The PDK used here is IHP SG13G2 with a modified .lib file: the timing, capacitance and power values were changed, while the .lef, .gds and wire RC files are unchanged. All results below are for the modified .lib, and differ from what the original PDK gives.

### config.mk
export PLATFORM = ihp-sg13g2
export DESIGN_NAME = esfa_vector_loader_flat
export DESIGN_NICKNAME = d
export VERILOG_FILES = /design/src/rtl/esfa_vector_loader_if.sv /design/src/rtl/esfa_vector_loader.sv /design/src/flat_wrapper.sv
export SDC_FILE = /design/constraint.sdc
export NUM_CORES = 1
export LEC_CHECK = 0
export ABC_AREA = 0
export BUFFER_PORTS_ARGS = -buffer_cell sg13g2_buf_2
export CELL_PAD_IN_SITES_DETAIL_PLACEMENT = 0
export CELL_PAD_IN_SITES_GLOBAL_PLACEMENT = 2
export CORE_AREA = 18 18 229 169
export CTS_CLUSTER_DIAMETER = 150
export CTS_CLUSTER_SIZE = 7
export DETAILED_ROUTE_END_ITERATION = 16
export DIE_AREA = 0 0 247 187
export GPL_ROUTABILITY_DRIVEN = 0
export LIB_FILES = /design/modified/sg13g2_stdcell_typ_1p20V_25C.lib
export PLACE_DENSITY_LB_ADDON = 0.1
export SLEW_MARGIN = 40
export SYNTH_ARGS = -nofsm -noshare
export SYNTH_HDL_FRONTEND = slang
export SYNTH_SLANG_ARGS = --single-unit
export TNS_END_PERCENT = 20
### constraint.sdc
create_clock -name clk -period 2.9 [get_ports clk]
set_clock_uncertainty 0.1 [all_clocks]
set_input_delay 0.435 -clock clk [delete_from_list [all_inputs] [get_ports clk]]
set_output_delay 0.435 -clock clk [all_outputs]
set_load 0.02 [all_outputs]
### src/rtl/esfa_vector_loader_if.sv
// Byte-stream input, vector-memory write port and load status of the ESFA
// vector loader. The loader is the slave; whoever feeds it is the master.
interface esfa_vector_loader_if;
  logic        start;
  logic [7:0]  byteIn;
  logic        byteValid;
  logic        byteReady;
  logic        memWe;
  logic [31:0] memAddr;
  logic [63:0] memData;
  logic        loadDone;
  logic        loadError;
  logic [15:0] vectorCount;

  modport master (
    output start, byteIn, byteValid,
    input  byteReady, memWe, memAddr, memData, loadDone, loadError, vectorCount
  );

  modport slave (
    input  start, byteIn, byteValid,
    output byteReady, memWe, memAddr, memData, loadDone, loadError, vectorCount
  );
endinterface

### src/rtl/esfa_vector_loader.sv
// ESFA vector loader: packs a little-endian byte stream into 64-bit test
// vectors and writes them to the sequencer's vector memory at 8*index,
// stopping on the end-of-program flag (byte 0, bit 2) or when memory is full.
//
// state | meaning
// IDLE  | out of reset, waiting for start
// RECV  | collecting the bytes of one vector
// WRITE | single cycle with memWe high
// DONE  | load finished (loadDone high), waiting for start
module esfa_vector_loader #(
  parameter int MAX_VECTORS = 256
) (
  input logic clk,
  input logic reset,
  esfa_vector_loader_if.slave bus
);

  typedef enum logic [1:0] {IDLE, RECV, WRITE, DONE} state_t;

  localparam logic [15:0] MaxCount = 16'(MAX_VECTORS);

  state_t          state;
  state_t          nextState;
  logic [2:0]      byteIdx;
  logic [6:0][7:0] assembly;
  logic            memWe;
  logic [31:0]     memAddr;
  logic [63:0]     memData;
  logic            loadDone;
  logic            loadError;
  logic [15:0]     vectorCount;
  logic [15:0]     countInc;
  logic            byteReady;
  logic            xfer;

  assign byteReady = (state == RECV) && !bus.start;
  assign xfer      = bus.byteValid && byteReady;
  assign countInc  = vectorCount + 16'd1;

  assign bus.byteReady   = byteReady;
  assign bus.memWe       = memWe;
  assign bus.memAddr     = memAddr;
  assign bus.memData     = memData;
  assign bus.loadDone    = loadDone;
  assign bus.loadError   = loadError;
  assign bus.vectorCount = vectorCount;

  // State register.
  always_ff @(posedge clk or negedge reset) begin
    if (!reset) state <= IDLE;
    else        state <= nextState;
  end

  // Next state: start restarts from any state; the end flag wins over a full memory.
  always_comb begin
    nextState = state;
    if (bus.start) begin
      nextState = RECV;
    end else begin
      unique case (state)
        IDLE:  nextState = IDLE;
        RECV:  if (xfer && byteIdx == 3'd7) nextState = WRITE;
        WRITE: begin
          if (memData[2] || countInc == MaxCount) nextState = DONE;
          else                                    nextState = RECV;
        end
        DONE:  nextState = DONE;
        default: nextState = IDLE;
      endcase
    end
  end

  // Datapath: byte assembly, write strobe/address/data and load status.
  always_ff @(posedge clk or negedge reset) begin
    if (!reset) begin
      byteIdx     <= '0;
      assembly    <= '0;
      memWe       <= 1'b0;
      memAddr     <= '0;
      memData     <= '0;
      loadDone    <= 1'b0;
      loadError   <= 1'b0;
      vectorCount <= '0;
    end else if (bus.start) begin
      // An interrupted write has already been strobed; only the bookkeeping is dropped.
      byteIdx     <= '0;
      assembly    <= '0;
      memWe       <= 1'b0;
      loadDone    <= 1'b0;
      loadError   <= 1'b0;
      vectorCount <= '0;
    end else begin
      unique case (state)
        RECV: begin
          if (xfer) begin
            byteIdx <= byteIdx + 3'd1;
            if (byteIdx == 3'd7) begin
              memWe   <= 1'b1;
              memAddr <= {13'd0, vectorCount, 3'd0};
              memData <= {bus.byteIn, assembly};
            end else begin
              assembly[byteIdx] <= bus.byteIn;
            end
          end
        end
        WRITE: begin
          memWe       <= 1'b0;
          byteIdx     <= '0;
          vectorCount <= countInc;
          if (memData[2]) begin
            loadDone <= 1'b1;
          end else if (countInc == MaxCount) begin
            loadDone  <= 1'b1;
            loadError <= 1'b1;
          end
        end
        default: ;
      endcase
    end
  end

endmodule
### src/flat_wrapper.sv
// flat-port wrapper written by rule: the top's interface ports become plain ports
module esfa_vector_loader_flat 
#(
  parameter int MAX_VECTORS = 256
)
  (clk, reset, bus_start, bus_byteIn, bus_byteValid, bus_byteReady, bus_memWe, bus_memAddr, bus_memData, bus_loadDone, bus_loadError, bus_vectorCount);
  esfa_vector_loader_if bus_i ();
  input logic clk;
  input logic reset;
  input wire logic [$bits(bus_i.start)-1:0] bus_start;
  input wire logic [$bits(bus_i.byteIn)-1:0] bus_byteIn;
  input wire logic [$bits(bus_i.byteValid)-1:0] bus_byteValid;
  output wire logic [$bits(bus_i.byteReady)-1:0] bus_byteReady;
  output wire logic [$bits(bus_i.memWe)-1:0] bus_memWe;
  output wire logic [$bits(bus_i.memAddr)-1:0] bus_memAddr;
  output wire logic [$bits(bus_i.memData)-1:0] bus_memData;
  output wire logic [$bits(bus_i.loadDone)-1:0] bus_loadDone;
  output wire logic [$bits(bus_i.loadError)-1:0] bus_loadError;
  output wire logic [$bits(bus_i.vectorCount)-1:0] bus_vectorCount;
  assign bus_i.start = bus_start;
  assign bus_i.byteIn = bus_byteIn;
  assign bus_i.byteValid = bus_byteValid;
  assign bus_byteReady = bus_i.byteReady;
  assign bus_memWe = bus_i.memWe;
  assign bus_memAddr = bus_i.memAddr;
  assign bus_memData = bus_i.memData;
  assign bus_loadDone = bus_i.loadDone;
  assign bus_loadError = bus_i.loadError;
  assign bus_vectorCount = bus_i.vectorCount;
  esfa_vector_loader #(.MAX_VECTORS(MAX_VECTORS)) u_core (.clk(clk), .reset(reset), .bus(bus_i));
endmodule
### ihp-sg13g2_excerpts/config.mk
# Excerpt of ihp-sg13g2/config.mk
# The design's config.mk overrides what is set with ?=.
export DONT_USE_CELLS += \
sg13g2_lgcp_1 \
sg13g2_sighold \
sg13g2_slgcp_1 \
sg13g2_dfrbp_2
export IO_PLACER_V ?= Metal2
export IO_PLACER_H ?= Metal3
export MIN_ROUTING_LAYER    ?= Metal2
export MAX_ROUTING_LAYER    ?= Metal5
### ihp-sg13g2_excerpts/tech.lef
# Excerpt of ihp-sg13g2/lef/sg13g2_tech.lef
LAYER Metal2
  TYPE ROUTING ;
  DIRECTION VERTICAL ;
  PITCH 0.48 ;
  WIDTH 0.20 ;
END Metal2
LAYER Metal3
  TYPE ROUTING ;
  DIRECTION HORIZONTAL ;
  PITCH 0.42 ;
  WIDTH 0.20 ;
END Metal3
LAYER Metal4
  TYPE ROUTING ;
  DIRECTION VERTICAL ;
  PITCH 0.48 ;
  WIDTH 0.20 ;
END Metal4
LAYER Metal5
  TYPE ROUTING ;
  DIRECTION HORIZONTAL ;
  PITCH 0.42 ;
  WIDTH 0.20 ;
END Metal5
# Excerpt of ihp-sg13g2/lef/sg13g2_stdcell.lef
SITE CoreSite
  CLASS CORE ;
  SIZE 0.48 BY 3.78 ;
END CoreSite
### ihp-sg13g2_excerpts/setRC.tcl
# Excerpt of ihp-sg13g2/setRC.tcl
# kohm/um and pF/um, for estimates until the routed wires are extracted.
set_layer_rc -layer Metal2 -resistance 2.53519E-03 -capacitance 1.69121E-04
set_layer_rc -layer Metal3 -resistance 1.54329E-03 -capacitance 1.82832E-04
set_layer_rc -layer Metal4 -resistance 6.31424E-04 -capacitance 1.66454E-04
set_layer_rc -layer Metal5 -resistance 6.84051E-04 -capacitance 8.57431E-05
set_wire_rc -signal -resistance 2.07259E-03 -capacitance 1.73072E-04
set_wire_rc -clock -resistance 2.48603E-03 -capacitance 1.44812E-04
### ihp-sg13g2_excerpts/modified/cells.lib
/* modified .lib (not the original values) */
/* Excerpt of the modified library that the flow read. Cells: for some kinds of gate, the type with
   the most total area after synthesis (run 1). Some cells of the worst setup path after layout (run
   1) are included. Some of that path's arcs have their delay table, with only the index points near
   the path's slews and loads. Further tables are examples, with their first few index points only.
   Other cells, attributes and tables are omitted. */
/* /design/modified/sg13g2_stdcell_typ_1p20V_25C.lib (modified) */
library (sg13g2_stdcell_typ_1p20V_25C) {
  delay_model : table_lookup;
  capacitive_load_unit (1,pf);
  leakage_power_unit : "1pW";
  time_unit : "1ns";
  voltage_unit : "1V";
  nom_voltage : 1.2;
  power_lut_template (POWER_7x7ds1) {
    variable_1 : input_transition_time;
    variable_2 : total_output_net_capacitance;
  }
  lu_table_template (TIMING_DELAY_7x7ds1) {
    variable_1 : input_net_transition;
    variable_2 : total_output_net_capacitance;
  }
  power_lut_template (passive_POWER_7x1ds1) {
    variable_1 : input_transition_time;
  }
  cell (sg13g2_a21oi_1) {
    area : 9.072;
    cell_leakage_power : 98.4502;
    pin (Y) {
      direction : "output";
      function : "!((A1*A2)+B1)";
      max_capacitance : 0.3;
      timing () {
        related_pin : "A1";
        timing_sense : negative_unate;
        timing_type : combinational;
        cell_rise (TIMING_DELAY_7x7ds1) {
          index_1 ("0.0186, 0.0966, 0.174");
          index_2 ("0.001, 0.0234");
          values ( \
            "0.0431574, 0.164407", \
            "0.066836, 0.194269", \
            "0.0797977, 0.219376" \
          );
        }
      }
    }
    pin (A1) {
      direction : "input";
      capacitance : 0.00319476;
      rise_capacitance : 0.00316508;
      fall_capacitance : 0.00322444;
    }
    pin (A2) {
      direction : "input";
      capacitance : 0.00323246;
      rise_capacitance : 0.00328157;
      fall_capacitance : 0.00318335;
    }
    pin (B1) {
      direction : "input";
      capacitance : 0.00305099;
      rise_capacitance : 0.00312573;
      fall_capacitance : 0.00297626;
    }
  }
  cell (sg13g2_and2_1) {
    area : 9.072;
    cell_leakage_power : 119.721;
    pin (X) {
      direction : "output";
      function : "(A*B)";
      max_capacitance : 0.3;
    }
    pin (A) {
      direction : "input";
      capacitance : 0.00231373;
      rise_capacitance : 0.00231538;
      fall_capacitance : 0.00231207;
    }
    pin (B) {
      direction : "input";
      capacitance : 0.00230787;
      rise_capacitance : 0.00235644;
      fall_capacitance : 0.00225929;
    }
  }
  cell (sg13g2_and2_2) {
    area : 10.8864;
    pin (X) {
      direction : "output";
      function : "(A*B)";
      max_capacitance : 0.6;
      timing () {
        related_pin : "A";
        timing_sense : positive_unate;
        timing_type : combinational;
        cell_rise (TIMING_DELAY_7x7ds1) {
          index_1 ("0.0966, 0.174");
          index_2 ("0.001, 0.0468, 0.078");
          values ( \
            "0.124364, 0.206966, 0.253174", \
            "0.15169, 0.236291, 0.282615" \
          );
        }
      }
    }
    pin (A) {
      direction : "input";
      capacitance : 0.00231016;
      rise_capacitance : 0.0023138;
      fall_capacitance : 0.00230651;
    }
    pin (B) {
      direction : "input";
      capacitance : 0.00232343;
      rise_capacitance : 0.00237638;
      fall_capacitance : 0.00227048;
    }
  }
  cell (sg13g2_buf_16) {
    area : 45.36;
    cell_leakage_power : 1510.08;
    pin (X) {
      direction : "output";
      function : "A";
      max_capacitance : 4.8;
      internal_power () {
        related_pin : "A";
        rise_power (POWER_7x7ds1) {
          index_1 ("0.0186, 0.0966");
          index_2 ("0.001, 0.3744, 0.624");
          values ( \
            "0.0688526, 0.0766216, 0.0771394", \
            "0.06777, 0.0731623, 0.0749518" \
          );
        }
      }
    }
    pin (A) {
      direction : "input";
      capacitance : 0.0163679;
      rise_capacitance : 0.0166424;
      fall_capacitance : 0.0160934;
    }
  }
  cell (sg13g2_buf_2) {
    area : 9.072;
    pin (X) {
      direction : "output";
      function : "A";
      max_capacitance : 0.6;
      timing () {
        related_pin : "A";
        timing_sense : positive_unate;
        timing_type : combinational;
        cell_rise (TIMING_DELAY_7x7ds1) {
          index_1 ("0.0186, 0.0966, 0.174");
          index_2 ("0.001, 0.0468");
          values ( \
            "0.0616751, 0.138822", \
            "0.102859, 0.181195", \
            "0.129506, 0.209472" \
          );
        }
      }
    }
    pin (A) {
      direction : "input";
      capacitance : 0.00251449;
      rise_capacitance : 0.00255648;
      fall_capacitance : 0.0024725;
    }
  }
  cell (sg13g2_dfrbpq_1) {
    area : 48.9888;
    cell_leakage_power : 668.776;
    pin (Q) {
      direction : "output";
      function : "IQ";
      max_capacitance : 0.3;
      timing () {
        related_pin : "CLK";
        timing_sense : non_unate;
        timing_type : rising_edge;
        cell_rise (TIMING_DELAY_7x7ds1) {
          index_1 ("0.0186, 0.0966");
          index_2 ("0.001, 0.0234, 0.039");
          values ( \
            "0.14537, 0.206047, 0.246331", \
            "0.180311, 0.241523, 0.281915" \
          );
        }
      }
    }
    pin (CLK) {
      direction : "input";
      capacitance : 0.00216035;
      rise_capacitance : 0.00231609;
      fall_capacitance : 0.00197865;
      internal_power () {
        rise_power (passive_POWER_7x1ds1) {
          index_1 ("0.0186, 0.0966");
          values ( \
            "0.0146922, 0.0141785" \
          );
        }
      }
    }
    pin (D) {
      direction : "input";
      capacitance : 0.0011073;
      rise_capacitance : 0.00109943;
      fall_capacitance : 0.00111518;
    }
    pin (RESET_B) {
      direction : "input";
      capacitance : 0.00396759;
      rise_capacitance : 0.00397534;
      fall_capacitance : 0.00396114;
    }
    ff (IQ,IQN) {
      clear : "RESET_B'";
      clocked_on : "CLK";
      next_state : "D";
    }
  }
  cell (sg13g2_inv_1) {
    area : 5.4432;
    cell_leakage_power : 71.8236;
    pin (Y) {
      direction : "output";
      function : "!(A)";
      max_capacitance : 0.3;
      timing () {
        related_pin : "A";
        timing_sense : negative_unate;
        timing_type : combinational;
        cell_rise (TIMING_DELAY_7x7ds1) {
          index_1 ("0.0186, 0.0966, 0.174");
          index_2 ("0.001, 0.0234, 0.039");
          values ( \
            "0.0137783, 0.0568809, 0.0858518", \
            "0.0266884, 0.0853439, 0.115469", \
            "0.0331377, 0.10789, 0.141529" \
          );
        }
      }
    }
    pin (A) {
      direction : "input";
      capacitance : 0.00278143;
      rise_capacitance : 0.00283162;
      fall_capacitance : 0.00273124;
    }
  }
  cell (sg13g2_mux2_1) {
    area : 18.144;
    cell_leakage_power : 364.582;
    pin (X) {
      direction : "output";
      function : "(!S*A0)+(S*A1)";
      max_capacitance : 0.3;
      timing () {
        related_pin : "A0";
        timing_sense : positive_unate;
        timing_type : combinational;
        cell_rise (TIMING_DELAY_7x7ds1) {
          index_1 ("0.0186, 0.0966, 0.174");
          index_2 ("0.001, 0.0234");
          values ( \
            "0.0699862, 0.132546", \
            "0.101446, 0.1643", \
            "0.122854, 0.1865" \
          );
        }
      }
      internal_power () {
        related_pin : "S";
        rise_power (POWER_7x7ds1) {
          index_1 ("0.0186, 0.0966, 0.174");
          index_2 ("0.001, 0.0234, 0.039");
          values ( \
            "0.0110737, 0.011538, 0.0115715", \
            "0.0109622, 0.011403, 0.0114743", \
            "0.0109242, 0.0112786, 0.0113537" \
          );
        }
      }
    }
    pin (A0) {
      direction : "input";
      capacitance : 0.00214102;
      rise_capacitance : 0.00217372;
      fall_capacitance : 0.00210832;
    }
    pin (A1) {
      direction : "input";
      capacitance : 0.00222115;
      rise_capacitance : 0.00225371;
      fall_capacitance : 0.00218859;
    }
    pin (S) {
      direction : "input";
      capacitance : 0.00388874;
      rise_capacitance : 0.00392437;
      fall_capacitance : 0.0038531;
    }
  }
  cell (sg13g2_nand2_1) {
    area : 7.2576;
    cell_leakage_power : 61.7467;
    pin (Y) {
      direction : "output";
      function : "!(A*B)";
      max_capacitance : 0.3;
      timing () {
        related_pin : "A";
        timing_sense : negative_unate;
        timing_type : combinational;
        cell_rise (TIMING_DELAY_7x7ds1) {
          index_1 ("0.0186, 0.0966, 0.174");
          index_2 ("0.001, 0.0234");
          values ( \
            "0.0134036, 0.0512476", \
            "0.0257863, 0.0764127", \
            "0.0319658, 0.0963517" \
          );
        }
      }
    }
    pin (A) {
      direction : "input";
      capacitance : 0.00288593;
      rise_capacitance : 0.00292764;
      fall_capacitance : 0.00284422;
    }
    pin (B) {
      direction : "input";
      capacitance : 0.00297812;
      rise_capacitance : 0.00309603;
      fall_capacitance : 0.0028602;
    }
  }
  cell (sg13g2_nor2_1) {
    area : 7.2576;
    cell_leakage_power : 103.654;
    pin (Y) {
      direction : "output";
      function : "!(A+B)";
      max_capacitance : 0.3;
      timing () {
        related_pin : "A";
        timing_sense : negative_unate;
        timing_type : combinational;
        cell_rise (TIMING_DELAY_7x7ds1) {
          index_1 ("0.0186, 0.0966, 0.174");
          index_2 ("0.001, 0.0234, 0.039");
          values ( \
            "0.0272661, 0.112396, 0.170752", \
            "0.0426469, 0.132626, 0.191179", \
            "0.0510042, 0.150277, 0.209577" \
          );
        }
      }
    }
    pin (A) {
      direction : "input";
      capacitance : 0.00212848;
      rise_capacitance : 0.00210853;
      fall_capacitance : 0.00214843;
    }
    pin (B) {
      direction : "input";
      capacitance : 0.00204334;
      rise_capacitance : 0.00209494;
      fall_capacitance : 0.00199174;
    }
  }
  cell (sg13g2_o21ai_1) {
    area : 9.072;
    cell_leakage_power : 150.702;
    pin (Y) {
      direction : "output";
      function : "!((A1+A2)*B1)";
      max_capacitance : 0.3;
      timing () {
        related_pin : "A1";
        timing_sense : negative_unate;
        timing_type : combinational;
        cell_rise (TIMING_DELAY_7x7ds1) {
          index_1 ("0.0186, 0.0966, 0.174");
          index_2 ("0.001, 0.0234");
          values ( \
            "0.0554784, 0.18561", \
            "0.0791391, 0.212507", \
            "0.0945237, 0.235525" \
          );
        }
      }
    }
    pin (A1) {
      direction : "input";
      capacitance : 0.00286582;
      rise_capacitance : 0.00294455;
      fall_capacitance : 0.00278708;
    }
    pin (A2) {
      direction : "input";
      capacitance : 0.00283951;
      rise_capacitance : 0.00299841;
      fall_capacitance : 0.00268061;
    }
    pin (B1) {
      direction : "input";
      capacitance : 0.00272819;
      rise_capacitance : 0.00280468;
      fall_capacitance : 0.00265169;
    }
  }
  cell (sg13g2_or3_1) {
    area : 12.7008;
    cell_leakage_power : 119.485;
    pin (X) {
      direction : "output";
      function : "(A+B+C)";
      max_capacitance : 0.3;
      timing () {
        related_pin : "A";
        timing_sense : positive_unate;
        timing_type : combinational;
        cell_rise (TIMING_DELAY_7x7ds1) {
          index_1 ("0.0186, 0.0966, 0.174");
          index_2 ("0.001, 0.0234, 0.039");
          values ( \
            "0.0406705, 0.0832841, 0.110821", \
            "0.0664285, 0.109291, 0.136803", \
            "0.0839406, 0.127491, 0.154979" \
          );
        }
      }
    }
    pin (A) {
      direction : "input";
      capacitance : 0.00225698;
      rise_capacitance : 0.00226618;
      fall_capacitance : 0.00224778;
    }
    pin (B) {
      direction : "input";
      capacitance : 0.00219904;
      rise_capacitance : 0.00223101;
      fall_capacitance : 0.00216707;
    }
    pin (C) {
      direction : "input";
      capacitance : 0.00209068;
      rise_capacitance : 0.00217447;
      fall_capacitance : 0.0020069;
    }
  }
  cell (sg13g2_tielo) {
    area : 7.2576;
    cell_leakage_power : 50.3278;
    pin (L_LO) {
      direction : "output";
      function : "0";
    }
  }
  cell (sg13g2_xnor2_1) {
    area : 14.5152;
    cell_leakage_power : 181.133;
    pin (Y) {
      direction : "output";
      function : "!(A^B)";
      max_capacitance : 0.3;
      timing () {
        related_pin : "A";
        timing_sense : non_unate;
        timing_type : combinational;
        cell_rise (TIMING_DELAY_7x7ds1) {
          index_1 ("0.0186, 0.0966, 0.174");
          index_2 ("0.001, 0.0234, 0.039");
          values ( \
            "0.0533082, 0.182687, 0.27082", \
            "0.080299, 0.214211, 0.302701", \
            "0.0970663, 0.24144, 0.330694" \
          );
        }
      }
    }
    pin (A) {
      direction : "input";
      capacitance : 0.00416012;
      rise_capacitance : 0.00418469;
      fall_capacitance : 0.00413556;
    }
    pin (B) {
      direction : "input";
      capacitance : 0.00376535;
      rise_capacitance : 0.00378111;
      fall_capacitance : 0.00374959;
    }
  }
}
(results with the modified .lib)
### After elaboration in Yosys (flattened, before gate mapping)

Cells that the tools add are included.

* magnitude comparators: 2
* reduce and logical (&&, ||, !) cells: 19
* equal/unequal tests: 10
* bitwise logic cells: 1
* add/subtract/negate cells: 2
* mux-type cells: 27

Operator list (number)
* $mux W56: 4
* $bwmux W56: 1
* $mux W16: 2
* $demux W8 S3: 1
* $add A16 B1 Y16 const B: 1
* $eq A16 B9 Y1 const B: 1
* $mux W1: 10
* $reduce_and A3 Y1: 3
* $mux W8: 1
* $pmux W2 S4: 1
* $reduce_bool A2 Y1: 4
* $mux W2: 3
* $mux W3: 2
* $ne A3 B3 Y1 const B: 2
* $pmux W3 S2: 1
* $reduce_bool A3 Y1: 2
* $eq A2 B2 Y1 const B: 2
* $logic_and A1 B1 Y1: 4
* $lt A3 B4 Y1 const B: 1
* $ne A2 B2 Y1 const B: 2
* $reduce_and A2 Y1: 2
* $reduce_and A4 Y1: 1
* $add A3 B1 Y3 const B: 1
* $eq A3 B3 Y1 const B: 1
* 8 further kinds: 8

* input bits: 12
* output and inout bits: 116
* word-level logic and storage cells: 76
* register bits: 160

### Logic depth before layout (Yosys ltp)

Gate-level depths: netlist (run 1).

* word-level depth: 9
* mapped depth: 8
* depth with buffers taken out: 4

### Worst setup path after synthesis (run 1)

No wires, ideal clock.

* path type: input-to-reg
* start point: input bus_byteValid
* end point: register u_core.assembly[25] (netlist bit)
* library setup time: 119 ps
* data arrival time: 971 ps
* path buffers: 3
* path slack: 1710 ps
* cell stages on the path: 7
* cell sequence: nor2b_2 > buf_8 > and3_2 > buf_8 > buf_16 > nand2b_1 > a21oi_2

* word-level cells in the longest chain between the ends: 3

RTL lines
* from (decl): line flat_wrapper.sv:12 `input wire logic [$bits(bus_i.byteValid)-1:0] bus_byteValid;`
* $logic_and A1 B1 Y1: line esfa_vector_loader.sv:37 `assign xfer = bus.byteValid && byteReady;`
* $reduce_bool A2 Y1 (no source line)
* $reduce_and A3 Y1 (no source line)
* to (signal, indexed assignment): line esfa_vector_loader.sv:102 `assembly[byteIdx] <= bus.byteIn;`
* to (decl): line esfa_vector_loader.sv:25 `logic [6:0][7:0] assembly;`

No other way between the ends.
A chain may end at the register's enable or synchronous reset.

### Worst setup path in the final report (run 1)

* start point: register u_core.state[0]
* end point: output bus_byteReady

* word-level cells in the longest chain between the ends: 2

RTL lines
* from (decl): line esfa_vector_loader.sv:22 `state_t state;`
* from (signal assigned): line esfa_vector_loader.sv:51 `else state <= nextState;`
* $eq A2 B1 Y1: line esfa_vector_loader.sv:36 `assign byteReady = (state == RECV) && !bus.start;`
* $logic_and A1 B1 Y1: line esfa_vector_loader.sv:36
* to (decl): line flat_wrapper.sv:13 `output wire logic [$bits(bus_i.byteReady)-1:0] bus_byteReady;`

No other way between the ends.

### The excerpt's cells in the synthesized netlist (run 1)

Instances and area
* dfrbpq_1: number 160, total area 7838.2 sq um
* mux2_1: number 106, total area 1923.3 sq um
* buf_16: number 10, total area 453.6 sq um
* a21oi_1: number 34, total area 308.4 sq um
* nand2_1: number 38, total area 275.8 sq um
* and2_1: number 27, total area 244.9 sq um
* nor2_1: number 17, total area 123.4 sq um
* xnor2_1: number 8, total area 116.1 sq um
* o21ai_1: number 10, total area 90.7 sq um
* inv_1: number 11, total area 59.9 sq um
* buf_2: number 6, total area 54.4 sq um
* or3_1: number 3, total area 38.1 sq um
* and2_2: number 1, total area 10.9 sq um
* tielo: number 1, total area 7.3 sq um
* types not in the excerpt (24): number 149, total area 1629.2 sq um
* all cells: number 581, total area 13174.2 sq um

### Slew, load and delay along the final worst setup path (run 1)

Loads are pin plus wire capacitance. Wire resistance can move a delay away from a plain table lookup.

* path type: reg-to-output
* clock arrival at the launching flip-flop: 0.3994 ns

Arc by arc
* dfrbpq_1: timing arc CLK -> Q, transitions rise -> rise, wire delay to the input 0.0000 ns, input slew 0.0278 ns, fanout 8, load capacitance 0.0342 pF, cell delay 0.2379 ns, output arrival 0.6373 ns
* and2_2: timing arc A -> X, transitions rise -> rise, wire delay to the input 0.0003 ns, input slew 0.1338 ns, fanout 2, load capacitance 0.0106 pF, cell delay 0.1550 ns, output arrival 0.7926 ns
* buf_2: timing arc A -> X, transitions rise -> rise, wire delay to the input 0.0001 ns, input slew 0.0450 ns, fanout 1, load capacitance 0.0300 pF, cell delay 0.1242 ns, output arrival 0.9169 ns

* data arrival time: 0.9179 ns
* data required time: 2.3650 ns
* path slack: 1.4471 ns

(results with the modified .lib)
==> results.toml, run 1 <==
[min_path]
min_from = "bus_start"
hp-class = "in2reg"

[floorplanning]
coreArea_sq_mm = 0.03106
nWellTaps = 0
io_pins = 128
die_width_um = 247
initial_core_util = 0.4241
die_h_um = 187
dieArea_sq_mm = 0.04619
row_count = 39

[run_status]
failed_checks = "max-fanout violations"
outcome = "finished with violations"

[power]
p_sw_frac = 0.1169
p_clk_frac = 0.347
ir_drop_mv = 5.350
cellLeakagePower_uw = 1.019
combPwrFrac = 0.019
power_uw = 6317
p_switching_uw = 738.3
power_density_mw_per_mm2 = 415.0
sequentialPowerShare = 0.634
p_int_uw = 5578

[global_routing]
grt_pass1_wl_um = 37640
grt_start_max_net_pins = 17
overflow = 0
first_global_vias = 5113
antenna_found_initial = 0
grtUsageTotal = 0.07189

[setup_path]
worstPathRequired_ns = 2.37
r2r_setup_slack_ns = 1.51
arrival_ns = 0.92
max_stage_delay_ns = 0.24
startpoint_type = "register"
crit_path_top_delay_cell = "dfrbpq_1"
r2r_start = "u_core.state[1]$_DFFE_PN0P_"
path_class = "reg2out"
critPathMaxFanout = 8
startpoint = "u_core.state[0]$_DFFE_PN0P_"
crit_path_end_kind = "primary output"
cp_cell_sequence = "and2_2, buf_2"

[cells_and_area]
finalInstanceArea_sq_mm = 0.01522
fillers = 1721
final_layout_size_suffix_gt1_frac = 0.2503
seq_area_sq_mm = 0.007838
antenna_cells = 0
multiInputGateArea_sq_mm = 0.004238
finalNonFillerCells = 755
areaGrowthSynthToFinish_pct = 15.54
finalNetCount = 769

[route]
wl_per_cell_um = 32.45
routed-via-count = 4541
routed_wl_um = 24500
vias_per_cell = 6.015
wl_metal4_um = 199
first_iter_violations = 198
drtPass1Iterations = 4
antenna_left = 0
wl_metal2_um = 12710
drc_errors = 0
route.metal3.wl_um = 11590

[synth]
synth_area_sq_mm = 0.01317
syn_inst = 581
synth.distinct_cells = 38
syn_area_per_cell_sq_um = 22.68
yosys_warnings = 1
ys_seq_elements = 160
ys.flop_type = "dfrbpq_1"
ys_seq_area_frac = 0.5950

[clock_network]
cts_sinks = 160
cts_resized = 0
cts.path.max_buffers = 3
root_buffer = "buf_8"
clkLatencyLatePin_ns = 0.40
cts_tree = "done"
cts_hold_buffers = 0
cts_setup_buffers = 0
cts.reportedPaths.clkPinSlew_ns = 0.03
numCtsBuffers = 49
htreeDepth = 5

[timing]
max_clock_freq_mhz = 688.3
fin_crit_sh = 0.5010
maxSlewHeadroom = 0.8341
fin_crit_ns = 1.453
worstMarginPinSlew_ns = 0.4159
fanout_violations = 1
setup_ws_ns = 1.447
fin_setup_tns_ns = 0
slew_viol_final = 0
hold_violations = 0
rsz0062_at_grt = "false"
setup_violations = 0

[place]
place_hpwl_um = 18140
dpl_cell_area_sq_mm = 0.01372
portBuffers = 111
placed_cells = 706
dp_worst_setup_slack_ns = 1.184

[run]
maxCapViolations = 0
==> registers in the layout, summed over array words and instances, names as in the netlist <==
name and cells:
u_core.bus.memData 64, u_core.assembly 56, u_core.bus.memAddr 16, u_core.bus.vectorCount 16, u_core.byteIdx 3, u_core.state 2, u_core.bus.loadDone 1, u_core.bus.loadError 1
u_core.bus.memWe 1
==> cells in the final DEF, fill, tap and decap left out, types with 5 or more instances in the layout <==
cell / synthesis / final
a21oi_1: 34 / 34
nand2b_1: 28 / 28
tielo: 1 / 16
nand2_1: 38 / 38
buf_8: 8 / 33
o21ai_1: 10 / 10
buf_16: 10 / 16
nand2_2: 9 / 9
and2_1: 27 / 27
xnor2_1: 8 / 8
inv_1: 11 / 11
nor2b_1: 5 / 5
buf_2: 6 / 111
nand4_1: 8 / 8
buf_1: 33 / 62
a21oi_2: 8 / 8
mux2_1: 106 / 106
nand3_1: 12 / 12
dfrbpq_1: 160 / 160
nor2_1: 17 / 17
==> synth_stat cells (all sizes together) (10+ instances only) <==
library cell,n,area [sq um]
o21ai,10,90.72
nor2,19,145.2
and2,28,255.8
buf,63,1023
nand2b,28,254.0
a21oi,42,424.6
mux2,106,1923
inv,12,67.13
nand2,47,373.8
dfrbpq,160,7838
nand3,12,108.9
==> final cells by class <==
cell class | count | area share
Multi-Input combinational cell | 345 | 0.2785
Sequential cell | 160 | 0.5150
Inverter | 12 | 0.004411
Timing Repair Buffer | 173 | 0.09572
Clock buffer | 49 | 0.09882
Tie cell | 16 | 0.007629
==> final timing paths <==
kind / to / depth (start not counted)
setup / recovery: bus_byteReady / 2
setup reg to reg: u_core.assembly[26]$_DFFE_PN0P_ / 7
max in group asynchronous: u_core.assembly[52]$_DFFE_PN0P_ / 4
min in group asynchronous: u_core.bus.memData[3]$_DFFE_PN0P_ / 2
hold / removal: u_core.state[0]$_DFFE_PN0P_ / 3
hold reg to reg: u_core.assembly[36]$_DFFE_PN0P_ / 2
==> metal layers <==
layer / GRT usage / vias up / share of wire
Metal1: - / 2422 / -
Metal2: 0.1696 / 2084 / 0.52
Metal3: 0.1235 / 35 / 0.47
Metal4: 0 / 0 / 0.0081
Metal5: 0 / - / 0
==> power groups by stage <==
stage                     registers, uW  logic, uW  clock network [uW]
after floorplan                    4040       78.4                   0
after global placement             4040        122                   0
after detailed placement           4040        124                   0
after CTS                          4000        125                2220
after global routing               4000        138                2330
final                              4010        123                2190
==> through the flow <==
step	util	hold WS, ns
3_3_place_gp	0.4416	0.1497
6_report	0.4900	0.1404
2_1_floorplan	-	0.1390
5_1_grt	0.4900	0.1167
3_5_place_dp	0.4416	0.1529
4_1_cts	0.4900	0.1192
==> critical path, delay by kind of cell (launching register included) <==
family	cells	cell delay, ns
flip-flops	1	0.24
AND/OR/NAND/NOR	1	0.16
buffers and inverters	1	0.12
==> kinds of logic (layout without fill, tap and decap cells) <==
group,after synthesis,count (layout),synth area share
and+or+nand+nor,172,172,0.1215
muxes,106,106,0.1460
other,1,16,0.0005509
AOI/OAI and AO/OA,58,58,0.04434
buffers and inverters,75,234,0.08277
xor gates and xnor gates,9,9,0.009916
DFF,160,160,0.5950
(Power assumes the default switching activity.)
==> run 2, diff against run 1 <==
Settings changed: CORE_AREA 18 18 229 169 to 18 18 236 174, DIE_AREA 0 0 247 187 to 0 0 254 192.
Clock period 2.9 ns to 1.5 ns, I/O delays scaled along.
(results with the modified .lib)
==> results.toml, run 2 (synthesized netlist as in run 1, its figures left out) <==
[route]
drc_errors = 0
routed-via-count = 4698
routed_wl_um = 25170
wl_metal2_um = 12940
wl_per_cell_um = 32.43
route.metal3.wl_um = 12140
antenna_left = 0
vias_per_cell = 6.054
drtPass1Iterations = 4
first_iter_violations = 158
wl_metal4_um = 86

[cells_and_area]
finalNetCount = 790
layout_common_cells = "dfrbpq_1 (160), buf_2 (118), mux2_1 (106)"
antenna_cells = 0
largest_reg_flops = 64
areaGrowthSynthToFinish_pct = 17.95
regMostFlops = "u_core.bus.memData"
fin_util = 0.4611
final_layout_size_suffix_gt1_frac = 0.2603
finalInstanceArea_sq_mm = 0.01554
largestRegisters = "u_core.bus.memData x64, u_core.assembly x56"
layout_commonest_cell = "dfrbpq_1"
fillers = 1904

[place]
place_hpwl_um = 18750
dp_worst_setup_slack_ns = 0.2245
dpl_cell_area_sq_mm = 0.01385
portBuffers = 111

[global_routing]
grt_pass1_wl_um = 38890
grt_start_max_net_pins = 17
grtUsagemetal3 = 0.1232
first_global_vias = 5259
overflow = 0
grtUsageTotal = 0.07055
busiest_layer = "Metal2"
grt_util_metal4 = 0
antenna_found_initial = 0
use_metal2 = 0.1635

[timing]
fin_setup_tns_ns = 0
fin_crit_sh = 0.9101
hold_violations = 0
rsz0062_at_grt = "false"
setup_ws_ns = 0.1349
fin_crit_ns = 1.365
whs_ns = 0.07725
fanout_violations = 1
maxSlewHeadroom = 0.8259
worstMarginPinSlew_ns = 0.4364
setup_violations = 0
slew_viol_final = 0
max_clock_freq_mhz = 732.5

[clock_network]
cts.path.max_buffers = 3
cts.reportedPaths.clkPinSlew_ns = 0.03
cts_resized = 0
cts_tree = "done"
clkLatencyLatePin_ns = 0.40
root_buffer = "buf_8"
cts_sinks = 160
numCtsBuffers = 49
htreeDepth = 5

[setup_path]
arrival_ns = 1.04
critPathMaxFanout = 7
path_class = "in2out"
crit_path_end_kind = "primary output"
worstPathRequired_ns = 1.17
startpoint_type = "input port"

[floorplanning]
row_count = 41
nWellTaps = 0
coreArea_sq_mm = 0.03370
dieArea_sq_mm = 0.04877
io_pins = 128
die_h_um = 192
die_width_um = 254
initial_core_util = 0.3909

[min_path]
hp-class = "in2async"

[run_status]
outcome = "finished with violations"
failed_checks = "max-fanout violations"

[power]
cellLeakagePower_uw = 1.152
ir_drop_mv = 9.260
power_density_mw_per_mm2 = 787.4

[run]
maxCapViolations = 0
[run 2: cell types whose count changed in the layout (fill, tap and decap cells not counted)]
cell	before	now
buf_1	62	59
buf_8	33	34
buf_2	111	118
buf_4	0	5
dlygate4sd3_1	0	11
[run 2: path summary, 6_finish.rpt]
kind	slack [ns]	start	endpoint	cells past startpoint
setup / recovery	0.13	bus_start	bus_byteReady	5
hold / removal	0.08	reset	u_core.bus.memData[52]$_DFFE_PN0P_	2
setup reg to reg	0.32	u_core.state[1]$_DFFE_PN0P_	u_core.assembly[17]$_DFFE_PN0P_	6
hold reg to reg	0.16	u_core.bus.loadError$_DFFE_PN0P_	u_core.bus.loadError$_DFFE_PN0P_	2
max in group asynchronous	0.81	reset	u_core.bus.memData[23]$_DFFE_PN0P_	4
min in group clk	0.16	u_core.bus.loadError$_DFFE_PN0P_	u_core.bus.loadError$_DFFE_PN0P_	2
[run 2: routing by layer]
layer	vias to the layer above	part of all wire
Metal1	2461	-
Metal3	19	0.48
Metal5	-	0
Metal4	0	0.0034
Metal2	2218	0.51
[run 2: power breakdown]
| part | switching, uW | total, uW | internal [uW] |
|---|---|---|---|
| Combinational | 158 | 263 | 105 |
| Sequential | 12.4 | 7740 | 7730 |
| Clock | 1260 | 4230 | 2970 |
| Total | 1430 | 12200 | 10800 |
[run 2: metrics by stage]
| stage | power (uW) | cells |
|---|---|---|
| 2_1_floorplan | 7961 | 596 |
| 3_3_place_gp | 8059 | 715 |
| 3_5_place_dp | 8061 | 716 |
| 4_1_cts | 12310 | 776 |
| 5_1_grt | 12530 | 776 |
| 6_report | 12240 | 776 |
[run 2: area by class of cell]
| cell class | instances | area, sq um | area share |
|---|---|---|---|
| clock buffer | 49 | 1504 | 0.09680 |
| inverter | 12 | 67.13 | 0.004320 |
| multi-input combinational | 345 | 4238 | 0.2728 |
| sequential | 160 | 7838 | 0.5044 |
| tie | 16 | 116.1 | 0.007473 |
| timing repair buffer | 194 | 1774 | 0.1142 |
[run 2: worst max-delay path, stage by stage]
cell,delay [ns]
dlygate4sd3_1,0.39
buf_2,0.13
nor2_2,0.05
and2_2,0.12
buf_2,0.13
[run 2: repair_timing]
item,CTS,global route
endpoints found under the hold margin,36,0
setup buffers,0,0
hold buffers,11,0
==> run 3, diff against run 2 <==
Settings changed: ABC_AREA 0 to 1, CORE_AREA 18 18 236 174 to 18 18 231 170, DIE_AREA 0 0 254 192 to 0 0 249 188.
(results with the modified .lib)
==> results.toml, run 3 <==
[global_routing]
first_global_vias = 5071
grt_pass1_wl_um = 37730
antenna_found_initial = 0
grtUsagemetal3 = 0.1247
grt_util_metal4 = 0
overflow = 0
grt_start_max_net_pins = 17
busiest_layer = "Metal2"
grtUsageTotal = 0.07079
use_metal2 = 0.1617

[setup_path]
r2r_cells = 6
r2r_setup_slack_ns = 0.37
arrival_ns = 1.00
max_stage_delay_ns = 0.40
worstReg2RegEnd = "u_core.bus.memData[36]$_DFFE_PN0P_"
crit_path_end_kind = "primary output"
crit_path_top_delay_cell = "dlygate4sd3_1"
path_class = "in2out"
startpoint_type = "input port"
r2r_start = "u_core.byteIdx[0]$_DFFE_PN0P_"
cp_common_cell = "buf_2"
worstPathRequired_ns = 1.17
critPathMaxFanout = 5
cp_cell_sequence = "dlygate4sd3_1, buf_2, nor3_1, buf_2"

[floorplanning]
nWellTaps = 0
coreArea_sq_mm = 0.03135
initial_core_util = 0.3884
io_pins = 128
die_h_um = 188
dieArea_sq_mm = 0.04681
die_width_um = 249
row_count = 39

[timing]
max_clock_freq_mhz = 757.6
worstMarginPinSlew_ns = 0.2339
fin_crit_ns = 1.320
maxSlewHeadroom = 0.9067
fin_setup_tns_ns = 0
fin_crit_sh = 0.8800
setup_violations = 0
hold_violations = 0
fanout_violations = 1
rsz0062_at_grt = "false"
slew_viol_final = 0

[synth]
synth_area_sq_mm = 0.01217
synth.most_common_cell = "dfrbpq_1"
ys_seq_elements = 160
syn_inst = 592
synthSimpleGateAreaFrac = 0.1306
synth_top_area_frac = 0.6438
synth.area.top_cells = "dfrbpq_1 (64%), mux2_1 (9.2%), nand2_1 (6.4%), o21ai_1 (5.9%), nor2_1 (2.5%)"
synth-xor-area-share = 0
synth_comb_area_leader = "simple AND/OR/NAND/NOR gates"
yosys.area.top_type = "dfrbpq_1"
syn_area_per_cell_sq_um = 20.57
synth.distinct_cells = 25
synth_compound_area_frac = 0.06334
ys_seq_area_frac = 0.6438
ys.flop_type = "dfrbpq_1"
yosys_warnings = 1
synth_top_cells_by_count = "dfrbpq_1 (160), nand2_1 (107), o21ai_1 (79)"
muxShareOfSynthArea = 0.09240

[power]
power_density_mw_per_mm2 = 829.9
p_sw_frac = 0.1216
p_clk_frac = 0.342
combPwrFrac = 0.025
p_switching_uw = 1505
ir_drop_mv = 35.52
p_int_uw = 10880
cellLeakagePower_uw = 1.048
sequentialPowerShare = 0.633

[cells_and_area]
antenna_cells = 0
largestRegisters = "u_core.bus.memData x64, u_core.assembly x56"
layout_common_cells = "dfrbpq_1 (160), buf_2 (120), nand2_1 (107)"
regMostFlops = "u_core.bus.memData"
largest_reg_flops = 64
areaGrowthSynthToFinish_pct = 22.55
fillers = 1804
finalNonFillerCells = 799
final_layout_size_suffix_gt1_frac = 0.2390
layout_commonest_cell = "dfrbpq_1"
finalNetCount = 813

[route]
drtPass1Iterations = 4
drc_errors = 0
routed-via-count = 4599
antenna_left = 0
wl_metal2_um = 12620
vias_per_cell = 5.756
wl_per_cell_um = 30.77
first_iter_violations = 166
route.metal3.wl_um = 11910
routed_wl_um = 24590
wl_metal4_um = 49

[run_status]
failed_checks = "max-fanout violations"
outcome = "finished with violations"

[min_path]
hp-class = "in2async"

[clock_network]
numCtsBuffers = 49
cts.path.max_buffers = 3
clkLatencyLatePin_ns = 0.41
htreeDepth = 5
cts_tree = "done"
cts_setup_buffers = 0
cts_sinks = 160
root_buffer = "buf_8"
cts.reportedPaths.clkPinSlew_ns = 0.03

[place]
portBuffers = 111
place_hpwl_um = 18380
placed_cells = 739

[run]
maxCapViolations = 0
## run 3: cells by family (layout without fill, tap and decap cells)
kind of cell	after synthesis	after routing
muxes	62	62
and+or+nand+nor	199	199
DFF	160	160
other	1	16
AOI/OAI and AO/OA	85	85
buffers and inverters	85	277
## run 3: timing repair
item | CTS | global route
endpoints found under the hold margin | 21 | 0
resized for setup | 0 | 0
hold buffers | 11 | 0
## run 3: area by class of cell
type | count | area (sq um) | area share
timing repair buffer | 184 | 1729 | 0.1159
inverter | 44 | 246.8 | 0.01654
multi-input combinational | 346 | 3485 | 0.2336
clock buffer | 49 | 1504 | 0.1008
sequential | 160 | 7838 | 0.5254
tie | 16 | 116.1 | 0.007783
## run 3: power groups by stage
stage	clock (uW)	sequential [uW]	combinational [uW]
2_1_floorplan	0	7900	148
3_3_place_gp	0	7900	291
3_5_place_dp	0	7900	294
4_1_cts	4300	7830	314
5_1_grt	4510	7830	350
6_report	4240	7830	311
## run 3: worst max path at each step
stage | from | to | depth (start not counted)
after global placement | bus_start | u_core.bus.memData[36]$_DFFE_PN0P_ | 6
after CTS | bus_start | bus_byteReady | 4
final | bus_start | bus_byteReady | 4
after detailed placement | bus_start | u_core.bus.memData[35]$_DFFE_PN0P_ | 6
after floorplan | bus_start | u_core.bus.memAddr[15]$_DFFE_PN0P_ | 6
after global routing | bus_start | bus_byteReady | 4
## run 3: metrics by stage
stage	worst slack (ns)	util	area, sq um	hold WS (ns)	power, uW
2_1_floorplan	0.4818	-	12280	0.1236	8050
3_3_place_gp	0.3092	0.4222	13240	0.1328	8188
3_5_place_dp	0.2780	0.4222	13240	0.1334	8192
4_1_cts	0.1751	0.4760	14920	0.1153	12440
5_1_grt	0.1243	0.4760	14920	0.1300	12690
6_report	0.1800	0.4760	14920	0.1163	12380
## run 3: critical path, delay by kind of cell
family	cells	cell delay, ns
buffers and inverters	3	0.65
and+or+nand+nor	1	0.11
## run 3: routing by layer
layer | part of all wire | up-vias
Metal1 | - | 2462
Metal2 | 0.51 | 2120
Metal3 | 0.48 | 17
Metal4 | 0.0020 | 0
Metal5 | 0 | -
